`config.mk`:
```
export PLATFORM = asap7
export DESIGN_NAME = hazard_ctrl
export DESIGN_NICKNAME = d
export VERILOG_FILES = /design/src/rtl/hazard_ctrl.sv
export SDC_FILE = /design/constraint.sdc
export NUM_CORES = 1
export LEC_CHECK = 0
export BUFFER_PORTS_ARGS = -buffer_cell BUFx3_ASAP7_75t_R
export CAP_MARGIN = 5
export CORE_MARGIN = 3
export CORE_UTILIZATION = 45
export CORNER = BC
export DETAILED_ROUTE_END_ITERATION = 12
export PLACE_DENSITY_LB_ADDON = 0.3
export SLEW_MARGIN = 20
export SYNTH_ARGS = -nofsm -noshare
export SYNTH_HDL_FRONTEND = slang
export SYNTH_SLANG_ARGS = --single-unit
```
`constraint.sdc`:
```
# times in ps, capacitances in fF
create_clock -name clk -period 410 [get_ports clk]
set_input_delay 82 -clock clk [delete_from_list [all_inputs] [get_ports clk]]
set_output_delay 82 -clock clk [all_outputs]
set_load 5 [all_outputs]
```
`src/rtl/hazard_ctrl.sv`:
```
// Hazard controller for the 5-stage pipeline: tracks in-flight destination registers to drive
// load-use stalls, taken-branch flushes, EX operand forwarding and saturating event counters.
module hazard_ctrl #(
  parameter int unsigned CNT_W = 16
) (
  input  logic             clk,
  input  logic             rst,
  input  logic             d_valid_i,
  input  logic [4:0]       d_rs_i,
  input  logic [4:0]       d_rt_i,
  input  logic             d_use_rs_i,
  input  logic             d_use_rt_i,
  input  logic             d_regwrite_i,
  input  logic             d_memread_i,
  input  logic [4:0]       d_dst_i,
  input  logic             m_pc_src_i,
  output logic             stall_o,
  output logic             bubble_ex_o,
  output logic             flush_ifid_o,
  output logic             flush_idex_o,
  output logic             flush_exmem_o,
  output logic [1:0]       fwd_a_o,
  output logic [1:0]       fwd_b_o,
  output logic [CNT_W-1:0] stall_cnt_o,
  output logic [CNT_W-1:0] flush_cnt_o
);

  typedef struct packed {
    logic       valid;
    logic       regwrite;
    logic       memread;
    logic [4:0] dst;
    logic [4:0] rs;
    logic [4:0] rt;
    logic       use_rs;
    logic       use_rt;
  } ex_ent_t;

  typedef struct packed {
    logic       valid;
    logic       regwrite;
    logic [4:0] dst;
  } wr_ent_t;

  ex_ent_t          ex_q, ex_d, id_ent;
  wr_ent_t          mem_q, mem_d, wb_q, wb_d;
  logic [CNT_W-1:0] stall_cnt_q, stall_cnt_d, flush_cnt_q, flush_cnt_d;
  logic             fl, lu, ex_live, mem_live, wb_live;

  function automatic logic [1:0] fwd_sel(input logic       use_src,
                                         input logic [4:0] src,
                                         input logic       m_live,
                                         input logic [4:0] m_dst,
                                         input logic       w_live,
                                         input logic [4:0] w_dst);
    logic [1:0] sel;
    sel = 2'b00;
    if (use_src && m_live && (m_dst == src)) begin
      sel = 2'b01;
    end else if (use_src && w_live && (w_dst == src)) begin
      sel = 2'b10;
    end
    return sel;
  endfunction

  assign ex_live  = ex_q.valid & ex_q.regwrite & (ex_q.dst != 5'd0);
  assign mem_live = mem_q.valid & mem_q.regwrite & (mem_q.dst != 5'd0);
  assign wb_live  = wb_q.valid & wb_q.regwrite & (wb_q.dst != 5'd0);

  // Shadow state is all bubbles in reset, so only the flush input needs explicit gating.
  assign fl = m_pc_src_i & ~rst;
  assign lu = ex_live & ex_q.memread & d_valid_i &
              ((d_use_rs_i & (d_rs_i == ex_q.dst)) | (d_use_rt_i & (d_rt_i == ex_q.dst)));

  always_comb begin
    stall_o       = 1'b0;
    bubble_ex_o   = 1'b0;
    flush_ifid_o  = 1'b0;
    flush_idex_o  = 1'b0;
    flush_exmem_o = 1'b0;
    if (fl) begin
      flush_ifid_o  = 1'b1;
      flush_idex_o  = 1'b1;
      flush_exmem_o = 1'b1;
    end else if (lu) begin
      stall_o     = 1'b1;
      bubble_ex_o = 1'b1;
    end
  end

  assign fwd_a_o = fwd_sel(ex_q.valid & ex_q.use_rs, ex_q.rs, mem_live, mem_q.dst,
                           wb_live, wb_q.dst);
  assign fwd_b_o = fwd_sel(ex_q.valid & ex_q.use_rt, ex_q.rt, mem_live, mem_q.dst,
                           wb_live, wb_q.dst);

  always_comb begin
    id_ent = '0;
    if (d_valid_i) begin
      id_ent.valid    = 1'b1;
      id_ent.regwrite = d_regwrite_i;
      id_ent.memread  = d_memread_i;
      id_ent.dst      = d_dst_i;
      id_ent.rs       = d_rs_i;
      id_ent.rt       = d_rt_i;
      id_ent.use_rs   = d_use_rs_i;
      id_ent.use_rt   = d_use_rt_i;
    end
    ex_d           = id_ent;
    mem_d.valid    = ex_q.valid;
    mem_d.regwrite = ex_q.regwrite;
    mem_d.dst      = ex_q.dst;
    wb_d           = mem_q;
    if (fl) begin
      // The branch in MEM still retires into WB; everything younger is killed.
      ex_d  = '0;
      mem_d = '0;
    end else if (lu) begin
      ex_d = '0;
    end
  end

  always_comb begin
    stall_cnt_d = stall_cnt_q;
    flush_cnt_d = flush_cnt_q;
    if (stall_o && (stall_cnt_q != '1)) stall_cnt_d = stall_cnt_q + CNT_W'(1);
    if (fl && (flush_cnt_q != '1))      flush_cnt_d = flush_cnt_q + CNT_W'(1);
  end

  always_ff @(posedge clk or posedge rst) begin
    if (rst) begin
      ex_q        <= '0;
      mem_q       <= '0;
      wb_q        <= '0;
      stall_cnt_q <= '0;
      flush_cnt_q <= '0;
    end else begin
      ex_q        <= ex_d;
      mem_q       <= mem_d;
      wb_q        <= wb_d;
      stall_cnt_q <= stall_cnt_d;
      flush_cnt_q <= flush_cnt_d;
    end
  end

  assign stall_cnt_o = stall_cnt_q;
  assign flush_cnt_o = flush_cnt_q;

endmodule

```
# Yosys cells after proc, flatten, opt, wreduce, memory -nomap -nowiden

Index checks and enable logic that the tools add are counted.

Output and inout bits: 41
Input bits: 23
Bits in registers: 66

Bitwise operators: 16
Reduce and logical (&&, ||, !) cells: 13
Add/sub/neg operators: 2
Multiplexer cells: 11
Equal/unequal tests: 8

Operator list:

| cell                                           | number |
|---|---|
| 2-to-1 mux 20 bit                              | 3 |
| adder 16 x 1 -> 16 bit (second input constant) | 2 |
| inequality test 16 bit (second input constant) | 2 |
| equality test 5 bit                            | 6 |
| nonzero test 5 bit                             | 3 |
| bitwise AND 1 bit                              | 14 |
| logical AND 1 bit                              | 10 |
| 2-to-1 mux 2 bit                               | 4 |
| 2-to-1 mux 7 bit                               | 1 |
| 2-to-1 mux 1 bit                               | 3 |
| NOT 1 bit                                      | 1 |
| OR 1 bit                                       | 1 |

# Depth between registers and ports, before layout

Gate-level depths: netlist of run 1.

Word-level depth: 8
Gate-level depth with buffers: 8

# Worst setup path before layout of run 1

No wires, ideal clock.

Path type: input to output
Start point: in rst
End point: out stall_o
Arrival time: 385.3 ps
Cell stages on the path: 6
Path buffers: 2
Setup slack: -57.3 ps
Required time: 328.0 ps
Cells stage by stage: INVx1 NAND2x1 INVx1 BUFx2 NOR2x1 BUFx2

Longest elaborated chain between the ends: 3

Ends and longest elaborated chain:

| what              | RTL line | source |
|---|---|---|
| from (decl)       | 7        | `input logic rst,` |
| NOT 1 bit         | 71       | `assign fl = m_pc_src_i & ~rst;` |
| bitwise AND 1 bit | 71       |  |
| 2-to-1 mux 1 bit  | -        |  |
| to (decl)         | 17       | `output logic stall_o,` |

No other way between the ends.

# Worst setup path after layout of run 1

Start point: reg ex_q[13] (netlist bit)
End point: out stall_o

Longest elaborated chain between the ends: 7

Ends and longest elaborated chain:

| what                            | RTL line | source |
|---|---|---|
| from (decl)                     | 45       | `ex_ent_t ex_q, ex_d, id_ent;` |
| from (signal assigned)          | 131      | `ex_q <= '0;` |
| from (signal assigned)          | 137      | `ex_q <= ex_d;` |
| nonzero test 5 bit              | 66       | `assign ex_live = ex_q.valid & ex_q.regwrite & (ex_q.dst != 5'd0);` |
| bitwise AND 1 bit               | 66       |  |
| bitwise AND 1 bit (2 in series) | 72       | `assign lu = ex_live & ex_q.memread & d_valid_i &` |
| bitwise AND 1 bit (*)           | 72       |  |
| 2-to-1 mux 1 bit (*)            | 85       | `end else if (lu) begin` |
| 2-to-1 mux 1 bit (*)            | 81       | `if (fl) begin` |

Mark *: on every way between the ends. The rest lies on a longest branch, timed or not.

==> results.txt, run 1 <==
The flow ran to the end, and the final reports show no timing, DRC or antenna violations. The number of gates resized after CTS was 0. The H-tree depth came out at 3. In the synthesized netlist, the number of instances is 290. The dominant register cell in the synthesized netlist is DFFASRHQNx1_ASAP7_75t_R.

In the post-synthesis netlist, the biggest area contributors are DFFASRHQNx1_ASAP7_75t_R 52%, XNOR2x2_ASAP7_75t_R 8.4%, XOR2x2_ASAP7_75t_R 5.7%. The worst setup path is captured at a primary output. For this run, the top clock speed supported by timing is 2810 MHz. The cell area after technology mapping came out at 48.0 µm². The number of placed instances with taps included is 485. The commonest cells after synthesis are 66 x DFFASRHQNx1_ASAP7_75t_R, 47 x INVx1_ASAP7_75t_R, 25 x XNOR2x2_ASAP7_75t_R, 21 x AND2x2_ASAP7_75t_R.

Hold repair after CTS inserted 0 buffers. The post-detailed-placement cell area is 57.9 µm². Of all cell types, the one taking the most synthesized area is DFFASRHQNx1_ASAP7_75t_R. STA classifies the critical path startpoint as a register.

The total track usage came out at 0.0432. The maximum buffer depth of the clock tree came out at 2. The multi-input combinational cells in the finished layout cover a total of between 20 and 25 µm². The worst clock skew is 4.07 ps. The leakage power is 0.0299 µW. The sequential-to-total area share from yosys stat is 0.521.

The number of max-capacitance violations reported came out at 0. The finished layout holds 501 standard cells, fillers aside. The number of global-route vias before repair came to ~2800.

The global route total overflow came out at 0. The number of different library cells used by synthesis comes to 30. The clock root buffer is BUFx2_ASAP7_75t_R.

Of the total synthesized cell area, the portion taken by XOR and XNOR cells is 0.177. The shortest period the worst path allows is 356 ps. The count of port buffers added during placement came out at 63. The top-level port count came out at 64. The post-route fraction of the period consumed by the critical path came out at 0.868. The fraction of layout cells with a size suffix above 1 is 0.379. The count of buffers added by post-CTS timing repair for setup came out at 0. The die boundary width came out at 16.3 µm. The most common cell in the netlist is DFFASRHQNx1_ASAP7_75t_R.

The number of antenna-violating nets in the routed design is 0. The detailed router placed 3029 vias in this run. The number of nets in the finished design is 445. The headroom to the max-slew limit came out at 0.528. In this run the vertical extent of the chip is 16.3 µm.

The number of diodes added for antenna fixing is 0. The number of rows created at floorplan is 37. The placed wire-length estimate is 764 µm. The class of the worst hold path is reg2reg.

The clock transition at the registers of the reported paths came out at 25 ps. The final setup violation count came out at 0. The slew at the pin closest to its max-slew limit came out at 151 ps. The first global-routing pass estimated 1450 µm of wire.

The starting density of the core is 0.468. In the routed layout, each cell is associated on average with a via count of 6.05. The count of yosys warnings during synthesis is 1. The worst-case vdd ir drop is 0.00284 V. The die covers 267 µm².

The number of pins with negative max-slew slack in the final report came out at 0. The final cell area excluding filler cells is roughly 59 µm². The placeable core area came out at approximately 100 µm².

The maximum number of pins on one net before global-route repair is 67. The clock insertion delay at the later pin of the skew report is 46 ps. The worst-path maximum fanout came out at 18. After detailed routing, the average wire length per cell comes to 1.89 µm. By area, the combinational part of the netlist is dominated by simple AND/OR/NAND/NOR gates. After detailed routing, the total wire length is approximately 950 µm. Data on the critical path is required at its endpoint by 328 ps. The share of the synthesized area in the top cell type came out at 0.521. After the first detailed-routing iteration, the DRC count stood at 64. The data arrival at the endpoint of the critical path is 274 ps. The number of detailed-route iterations in the first pass is 4.

The total of flip-flops plus latches after synthesis is 66. The total negative setup slack came out at 0 ps. Of the total synthesized cell area, the portion taken by AND, OR, NAND and NOR gates is 0.204. The total number of clock tree sinks is between 60 and 70. The CTS tree is built.

The CTS buffer count is 9. At the end of routability-driven placement, the weighted congestion stood at ~0.57. The relative area change from synthesis to final layout is 23.9%. In the final layout, flip-flops and latches occupy ~25 µm². The post-synthesis adder-cell area fraction came out at 0.

Setup repair after global routing left no endpoint under its margin. The final hold violation count is 0. After filler insertion, the fill cell instance count of the layout stands at 544. The compound-cell area share of the yosys netlist is 0.0383. The worst setup path is of the reg2out kind. In the routed design, unresolved DRC markers number 0. The areal power density over the cells came out at 8950 mW/mm². The final hold slack is 34.1 ps. Of all flip-flops after synthesis, the portion carrying an async set or reset was 1.00. The synthesized area per cell is around 0.17 µm².
-- kinds of logic after synthesis --
group	count (synthesis)
buffers and inverters	56
AO/OA/AOI/OAI	14
XOR/XNOR	52
AND/OR/NAND/NOR	101
flip-flops	66
other	1
-- power breakdown --
part	internal, µW	switching, µW
combinational	75.0	76.6
clock	72.4	87.5
sequential	196	24.0
-- placed cells by master, fill, tap and decap left out, types with 3 or more instances in the layout --
master                   instances
DFFASRHQNx1_ASAP7_75t_R         66
TIEHIx1_ASAP7_75t_R             66
BUFx3_ASAP7_75t_R               65
INVx1_ASAP7_75t_R               46
XNOR2x2_ASAP7_75t_R             25
AND2x2_ASAP7_75t_R              21
OR4x1_ASAP7_75t_R               17
XOR2x2_ASAP7_75t_R              17
OR3x1_ASAP7_75t_R               15
NOR2x1_ASAP7_75t_R              13
OR5x1_ASAP7_75t_R               12
BUFx2_ASAP7_75t_R               11
XNOR2x1_ASAP7_75t_R             10
OR2x2_ASAP7_75t_R                8
AND4x1_ASAP7_75t_R               5
AND5x1_ASAP7_75t_R               4
OA21x2_ASAP7_75t_R               4
OAI21x1_ASAP7_75t_R              3
-- stage by stage --
stage / total power (µW) / setup WS, ps / utilization
finish: 532 / 54.2 / 0.580
detailed placement: 379 / 72.8 / 0.565
floorplan: 335 / 25.0 / -
global placement: 377 / 75.4 / 0.565
global route: 551 / 41.5 / 0.580
CTS: 536 / 50.7 / 0.580
-- area by class of cell --
cell class,instances,area share
clock inverters,3,0.00417
multi-input cells,167,0.338
repair buffers,65,0.0957
well taps,74,0.0363
flip-flops and latches,66,0.421
inverters,47,0.0348
tie cells,66,0.0486
clock buffers,13,0.0213
-- layer usage --
metal | wire length [µm] | track usage | part of all wire | vias up
M7 | 0 | 0 | 0 | -
M6 | 0 | 0 | 0 | 0
M5 | 81 | 0.0270 | 0.086 | 0
M4 | 110 | 0.0265 | 0.12 | 66
M3 | 464 | 0.0846 | 0.49 | 174
M2 | 291 | 0.0750 | 0.31 | 1660
M1 | - | - | - | 1129
-- registers in the layout, indices dropped and copies added, names as in the netlist --
signal	cells
wb_q	7
flush_cnt_o	16
stall_cnt_o	16
ex_q	20
mem_q	7
-- path summary, 6_finish.rpt --
path / from / endpoint / slack [ps] / depth (start not counted)
worst min register to register: mem_q[6] / wb_q[6] / 34 / 1
worst max register to register: ex_q[13] / ex_q[2] / 158 / 6
max in group asynchronous: rst / wb_q[1] / 298 / 3
worst min-delay path: mem_q[6] / wb_q[6] / 34 / 1
min in group asynchronous: rst / flush_cnt_o[10] / 73 / 3
worst max-delay path: ex_q[13] / stall_o / 54 / 7
-- critical path, cell delays in order, from the launching register on --
cell and delay (ps):
DFFASRHQNx1_ASAP7_75t_R 60, XOR2x2_ASAP7_75t_R 30, AND4x1_ASAP7_75t_R 22, AND3x1_ASAP7_75t_R 21, AOI21x1_ASAP7_75t_R 29, OR2x2_ASAP7_75t_R 31, NOR2x1_ASAP7_75t_R 10, BUFx3_ASAP7_75t_R 20
Power figures use the tool's default switching activity.
==> inputs of run 2 (changes only) <==
- CELL_PAD_IN_SITES_DETAIL_PLACEMENT: default -> 1
- CELL_PAD_IN_SITES_GLOBAL_PLACEMENT: default -> 2
- CORE_UTILIZATION: 45 -> 35
- CTS_CLUSTER_SIZE: default -> 40
==> run 2 against run 1 <==
  * Design area is 1.0% higher
  * Clock power is 16% higher
  * Global-route usage is 0.34 points lower
  * Count of clock-buffer cells in the layout stayed put
  * First-iteration DRC count is 17% higher
  * Die area is 18% higher
  * Sequential power hardly changed
  * Critical endpoint is now bubble_ex_o
  * Highest routed layer unchanged
==> results.txt, run 2 (synthesis results as in run 1) <==
The clock insertion delay at the later pin of the skew report came out at 46 ps. The number of instances resized during post-cts repair is 0. The top cell types in the final layout, fill and taps aside, are 66 x DFFASRHQNx1_ASAP7_75t_R, 66 x TIEHIx1_ASAP7_75t_R, 65 x BUFx3_ASAP7_75t_R. The worst hold path belongs to the class reg2reg. The worst clock skew is around 2.5 ps. The first global-routing pass estimated 1590 µm of wire. The worst-case vdd ir drop is 0.00246 V. The cell family with the largest share of critical-path delay is simple AND/OR/NAND/NOR gates. The worst setup path is launched from a register. The most critical setup path has its startpoint at ex_q[13].

The flip-flop count of the largest register after layout is 20. Traced cell by cell, the critical path runs through XOR2x2 > AND4x1 > AND3x1 > AOI21x1 > OR2x2 > NOR2x1 > BUFx3. The total negative setup slack is 0 ps. The data arrival at the endpoint of the critical path came out at roughly 270 ps. The tool flagged a number of max-cap violations equal to 0. The via count came out at 2942. The CTS tree is built. The largest single stage delay on the critical path is 57 ps. The relative area change from synthesis to final layout came out at 25.1%. The weighted congestion at the end of routability-driven global placement came out at 0.526. After the last flow step, the layout net total stands at 445. The number of pins with negative max-slew slack in the final report came out at 0. The pre-antenna-repair detailed-routing pass consisted of 2 iterations. Derived from the worst setup path, the maximum achievable clock frequency is 2830 MHz. The flow ran to the end, and the final reports show no timing, DRC or antenna violations. The highest-delay cell along the critical path is DFFASRHQNx1_ASAP7_75t_R. The length of routed M4 wiring is 107 µm. For this run, design rule violations remaining after detail routing come to 0. The sum of buffers and inverters on the critical path came out at 1. The total track usage came out at 0.0398. The leakage power came out at a little over 0.03 µW. The count of port buffers added during placement is 63. The clock root buffer is BUFx4_ASAP7_75t_R. The maximum buffer depth of the clock tree came out at 2. The number of antenna-violating nets in the routed design is 0. The final setup violation count came out at 0. The clock transition at the registers of the reported paths came out at about 16 ps. The placed wire-length estimate is approximately 820 µm. The die outline area is around 310 µm². The headroom to the max-slew limit is 0.508. The global route total overflow came out at 0. The total number of clock tree sinks came out at between 60 and 70. The detailed router finished its first iteration with between 70 and 80 violations. The repair_antennas step left the layout with diodes totalling 0. The number of global-route vias before repair came out at 3000.

In this run the power density over the cells is between 9000 and 10000 mW/mm². The per-cell routed wire length came out at 1.98 µm. The slew at the pin closest to its max-slew limit is 157 ps. The number of rows created at floorplan is 42. The final hold violation count is 0. STA classifies the critical path endpoint as a primary output. The final cell area excluding filler cells is 60.0 µm². The count of buffers added by post-CTS timing repair for setup came out at 0. After detailed routing, the M3 layer carries approximately 480 µm of wire.

The post-detailed-placement cell area is 58.2 µm². The die boundary width came out at 17.7 µm. The floorplan step set the die height to 17.7 µm.

Setup repair after global routing left no endpoint under its margin. The core region is 132 µm². The count of hold-fix buffers inserted at cts is 0. The post-route fraction of the period consumed by the critical path came out at 0.862. The mean number of vias per cell is 5.76.

STA puts the critical path data required time at 328 ps. The shortest period the worst path allows came out at roughly 350 ps. The H-tree depth came out at 3. Fill cells in the final layout number 840. The maximum number of pins on one net before global-route repair is 67. Along the worst path, the maximum fanout reaches 18. The launching point of the worst reg2reg path is ex_q[13]. For this block, wires on M2 add up to about 350 µm.

The starting density of the core is 0.363. The sum of routed wire length over all layers is 1010 µm. Counting flops per register, the top entry is ex_q. Clock tree synthesis inserted a total of 9 buffers. The fraction of layout cells with a size suffix above 1 came out at 0.379. The top-level port count is 64.

The launch point of the worst hold path is mem_q[5]. The critical path is of the reg2out type.
[run 2: cell types whose count changed in the layout (fill, tap and decap cells not counted)]
cell                previous run  this run
BUFx12_ASAP7_75t_R             2         1
INVx5_ASAP7_75t_R              0         1
BUFx4_ASAP7_75t_R              0         9
INVx4_ASAP7_75t_R              2         0
BUFx2_ASAP7_75t_R             11         1
INVx3_ASAP7_75t_R              1         2
BUFx8_ASAP7_75t_R              0         2
[run 2: layout make-up]
type | instances | area (µm²) | share of cell area
clock buffers | 13 | 1.57 | 0.0262
clock inverters | 3 | 0.248 | 0.00413
inverters | 47 | 2.07 | 0.0345
multi-input cells | 167 | 20.1 | 0.335
flip-flops and latches | 66 | 25.0 | 0.417
well taps | 84 | 2.45 | 0.0408
tie cells | 66 | 2.89 | 0.0481
repair buffers | 65 | 5.69 | 0.0947
[run 2: per-layer routing]
metal  part of all wire  global-route usage  vias up
M6                    0                   0        0
M5                0.076              0.0229        0
M3                 0.47              0.0772      124
M2                 0.34              0.0721     1621
M1                    -                   -     1129
M7                    0                   0        -
M4                 0.11              0.0241       68
[run 2: worst paths after layout]
kind | to | slack, ps | cells past startpoint
min in group asynchronous | flush_cnt_o[11] | 73 | 3
setup reg to reg | ex_q[1] | 162 | 6
hold reg to reg | wb_q[5] | 33 | 1
setup / recovery | bubble_ex_o | 57 | 7
hold / removal | wb_q[5] | 33 | 1
max in group asynchronous | stall_cnt_o[6] | 296 | 3
[run 2: worst reg2reg max path: stages, from the launching register on]
cell,delay [ps]
DFFASRHQNx1_ASAP7_75t_R,57
XOR2x2_ASAP7_75t_R,30
AND4x1_ASAP7_75t_R,22
AND3x1_ASAP7_75t_R,20
AOI21x1_ASAP7_75t_R,29
OA211x2_ASAP7_75t_R,57
AND2x2_ASAP7_75t_R,29
[run 2: metrics by stage]
step	utilization	setup WS (ps)	hold slack (ps)	total power [µW]	cells
2_1_floorplan	-	25.0	33.1	335	355
3_3_place_gp	0.440	74.2	33.8	378	495
4_1_cts	0.454	53.2	33.1	566	511
5_1_grt	0.454	46.6	33.5	582	511
3_5_place_dp	0.440	72.3	34.4	380	495
6_report	0.454	56.6	32.6	558	511
[run 2: where the power goes]
group / total, µW / leakage (µW) / switching (µW) / internal (µW)
combinational: 152 / 0.0217 / 76.5 / 75.1
sequential: 221 / 0.00713 / 24.1 / 197
clock: 186 / 0.00144 / 87.8 / 97.9
total: 558 / 0.0302 / 188 / 370
==> inputs of run 3 (changes only) <==
- CORE_UTILIZATION: 35 -> 42
- clock period: 410 -> 450 ps (I/O delays scaled with it)
==> run 3 against run 2 <==
  * Design area is 0.87% lower
  * Cell count is 1.6% lower
  * Register-to-register slack better by 38 ps
  * Clock power is 21% lower
  * Count of clock-buffer cells in the layout is 1 higher
  * Sequential power is 9% lower
  * Via count is 2.1% higher
  * Hold slack better by 1.4 ps
  * Clock skew is 0.063 ps higher
  * Die area is 11% lower
  * Critical endpoint is now stall_o
  * Largest cell class unchanged
==> results.txt, run 3 (synthesis results as in run 1) <==
The layer flagged by global routing as most heavily used is M3. In this run the clock root is driven by a BUFx4_ASAP7_75t_R. The H-tree depth came out at 3. The internal reg-to-reg setup slack is 200 ps.

Dividing total power by cell area gives a power density of roughly 8000 mW/mm². The number of diodes added for antenna fixing is 0. From synthesis to final layout, the design area changed by 24.0%.

The number of max-capacitance violations reported came out at 0. The final hold violation count is 0. The share of total power dissipated in sequential elements is 0.415. The weighted congestion at the end of routability-driven global placement came out at ~0.55. 64 I/O pins were placed. TritonCTS built the clock tree. The number of cells on the worst reg-to-reg path is 6. The fraction of layout cells with a size suffix above 1 came out at 0.379. The run finished with clean final reports. The number of placed instances, taps included, is 487.

After detailed routing, the number of vias per cell comes to 5.97. The class of the worst hold path is reg2reg. The switching part of the total power is 0.344.

For this run the aggregate overflow at the end of global routing stands at 0. The data arrival at the endpoint of the critical path came out at 272 ps. The sum of routed wire length over all layers came out at 1020 µm. The endpoint kind of the worst setup timing path is a primary output. The switching power of the nets came out at 167 µW.

By startpoint and endpoint, the worst setup path is classified as reg2out. Across the VDD grid, the largest voltage drop is roughly 0.0031 V. The die outline area is 278 µm². For this run, global-route usage on M3 was measured as 0.0896. The top cell types in the final layout, fill and taps aside, are 66 x DFFASRHQNx1_ASAP7_75t_R, 66 x TIEHIx1_ASAP7_75t_R, 65 x BUFx3_ASAP7_75t_R. The endpoint identified for the worst register-to-register timing path is ex_q[5]. The slew at the pin closest to its max-slew limit came out at about 160 ps. The analysis attributes to cell leakage a power of ~0.03 µW. The total number of clock tree sinks is 66. The share of total power dissipated in the clock network is 0.301.

Following the worst setup path forward leads to its endpoint at stall_o. The final setup violation count is 0. The placeable core area came out at about 110 µm².

The number of antenna-violating nets in the routed design came out at 0. The count of buffers added by post-CTS timing repair for setup is 0. Summed over all failing endpoints, the final setup total negative slack is 0 ps.

In this run the vertical extent of the chip is approximately 17 µm. The count of hold-fix buffers inserted at cts came out at 0. After clock tree synthesis, the clock-pin slew on the worst setup and hold paths is 15 ps. The share of total power in combinational logic came out at 0.283.

The flip-flop count of the largest register after layout is 20. The clock insertion delay at the later pin of the skew report is ~46 ps. Counting along the longest clock path gives a buffer depth of 2. The number of instances resized during post-cts repair is 0. The launch point of the worst hold path is mem_q[6]. The placed wire-length estimate came out at around 820 µm. In the global route stage, M2 resource usage came out at 0.0792. The number of pins with negative max-slew slack in the final report was 0. The CTS buffer count is 9.

The global-route wire length before repair is 1610 µm. Internal power comes to 319 µW. Ranked by flip-flop count, first place goes to ex_q.

The timing-limited maximum frequency came out at 2760 MHz. The worst setup path is launched from a register. The number of nets in the finished design came out at approximately 450.

The number of detailed-route iterations in the first pass came out at 4. The count of port buffers added during placement came out at 63. For this run, design rule violations remaining after detail routing come to 0. In this run the horizontal extent of the chip is 16.7 µm. The DRC violation total after the first TritonRoute iteration is 73.

The maximum number of pins on one net before global-route repair is 67. The post-layout instance count excluding filler cells came out at between 500 and 600. Setup repair after global routing left no endpoint under its margin. The routing usage on M4 came out at 0.0323. The headroom to the max-slew limit came out at 0.504.

In this run the critical register-to-register path is launched from ex_q[13]. The per-cell routed wire length is 2.02 µm. The post-route fraction of the period consumed by the critical path is 0.805. The layout has 737 filler cells. The total track usage came out at 0.0452. Data on the critical path is required at its endpoint by 360 ps. The worst clock skew came out at 2.59 ps. The worst-path maximum fanout is 18.

The shortest period the worst path allows came out at ~360 ps. The via count is 3003. The number of rows created at floorplan came out at 38.

The starting density of the core is 0.440. The number of global-route vias before repair came out at 3057. In this run the worst setup path begins at ex_q[13].
run 3: power groups by stage:
stage          Clock (µW)  Combinational, µW  Sequential, µW
2_1_floorplan           0                103             202
3_3_place_gp            0                138             206
3_5_place_dp            0                140             206
4_1_cts               149                140             202
5_1_grt               156                145             204
6_report              147                138             202
run 3: worst min path at each step:
stage / end / cells past startpoint
floorplan: wb_q[6] / 1
global placement: wb_q[6] / 1
detailed placement: wb_q[6] / 1
CTS: wb_q[6] / 1
global route: wb_q[6] / 1
finish: wb_q[6] / 1
run 3: routing by layer:
metal / vias to the layer above / wire length, µm
M2: 1678 / 323
M1: 1127 / -
M7: - / 0
M4: 70 / 117
M3: 124 / 510
M6: 0 / 0
M5: 4 / 66
run 3: critical path, cell delays in order, from the launching register on:
cell and delay, ps:
DFFASRHQNx1_ASAP7_75t_R 58, XOR2x2_ASAP7_75t_R 31, AND4x1_ASAP7_75t_R 22, AND3x1_ASAP7_75t_R 21, AOI21x1_ASAP7_75t_R 28, OR2x2_ASAP7_75t_R 32
NOR2x1_ASAP7_75t_R 10, BUFx3_ASAP7_75t_R 20
run 3: layout make-up:
| class | count | area [µm²] | share of cell area |
|---|---|---|---|
| sequential | 66 | 25.0 | 0.420 |
| tie | 66 | 2.89 | 0.0485 |
| multi-input combinational | 167 | 20.1 | 0.338 |
| inverter | 47 | 2.07 | 0.0348 |
| timing repair buffer | 65 | 5.69 | 0.0955 |
| tap | 76 | 2.22 | 0.0372 |
| clock inverter | 2 | 0.146 | 0.00245 |
| clock buffer | 14 | 1.39 | 0.0233 |
run 3: per-stage QoR:
stage | total power, µW | hold slack (ps) | area [µm²] | setup WS [ps] | utilization
after floorplan | 305 | 33.1 | 50.8 | 49.0 | -
after global placement | 344 | 34.0 | 58.0 | 98.4 | 0.531
after detailed placement | 346 | 34.1 | 58.0 | 96.4 | 0.531
after CTS | 492 | 34.3 | 59.5 | 83.9 | 0.545
after global routing | 505 | 36.6 | 59.5 | 74.6 | 0.545
final | 487 | 34.1 | 59.5 | 87.6 | 0.545
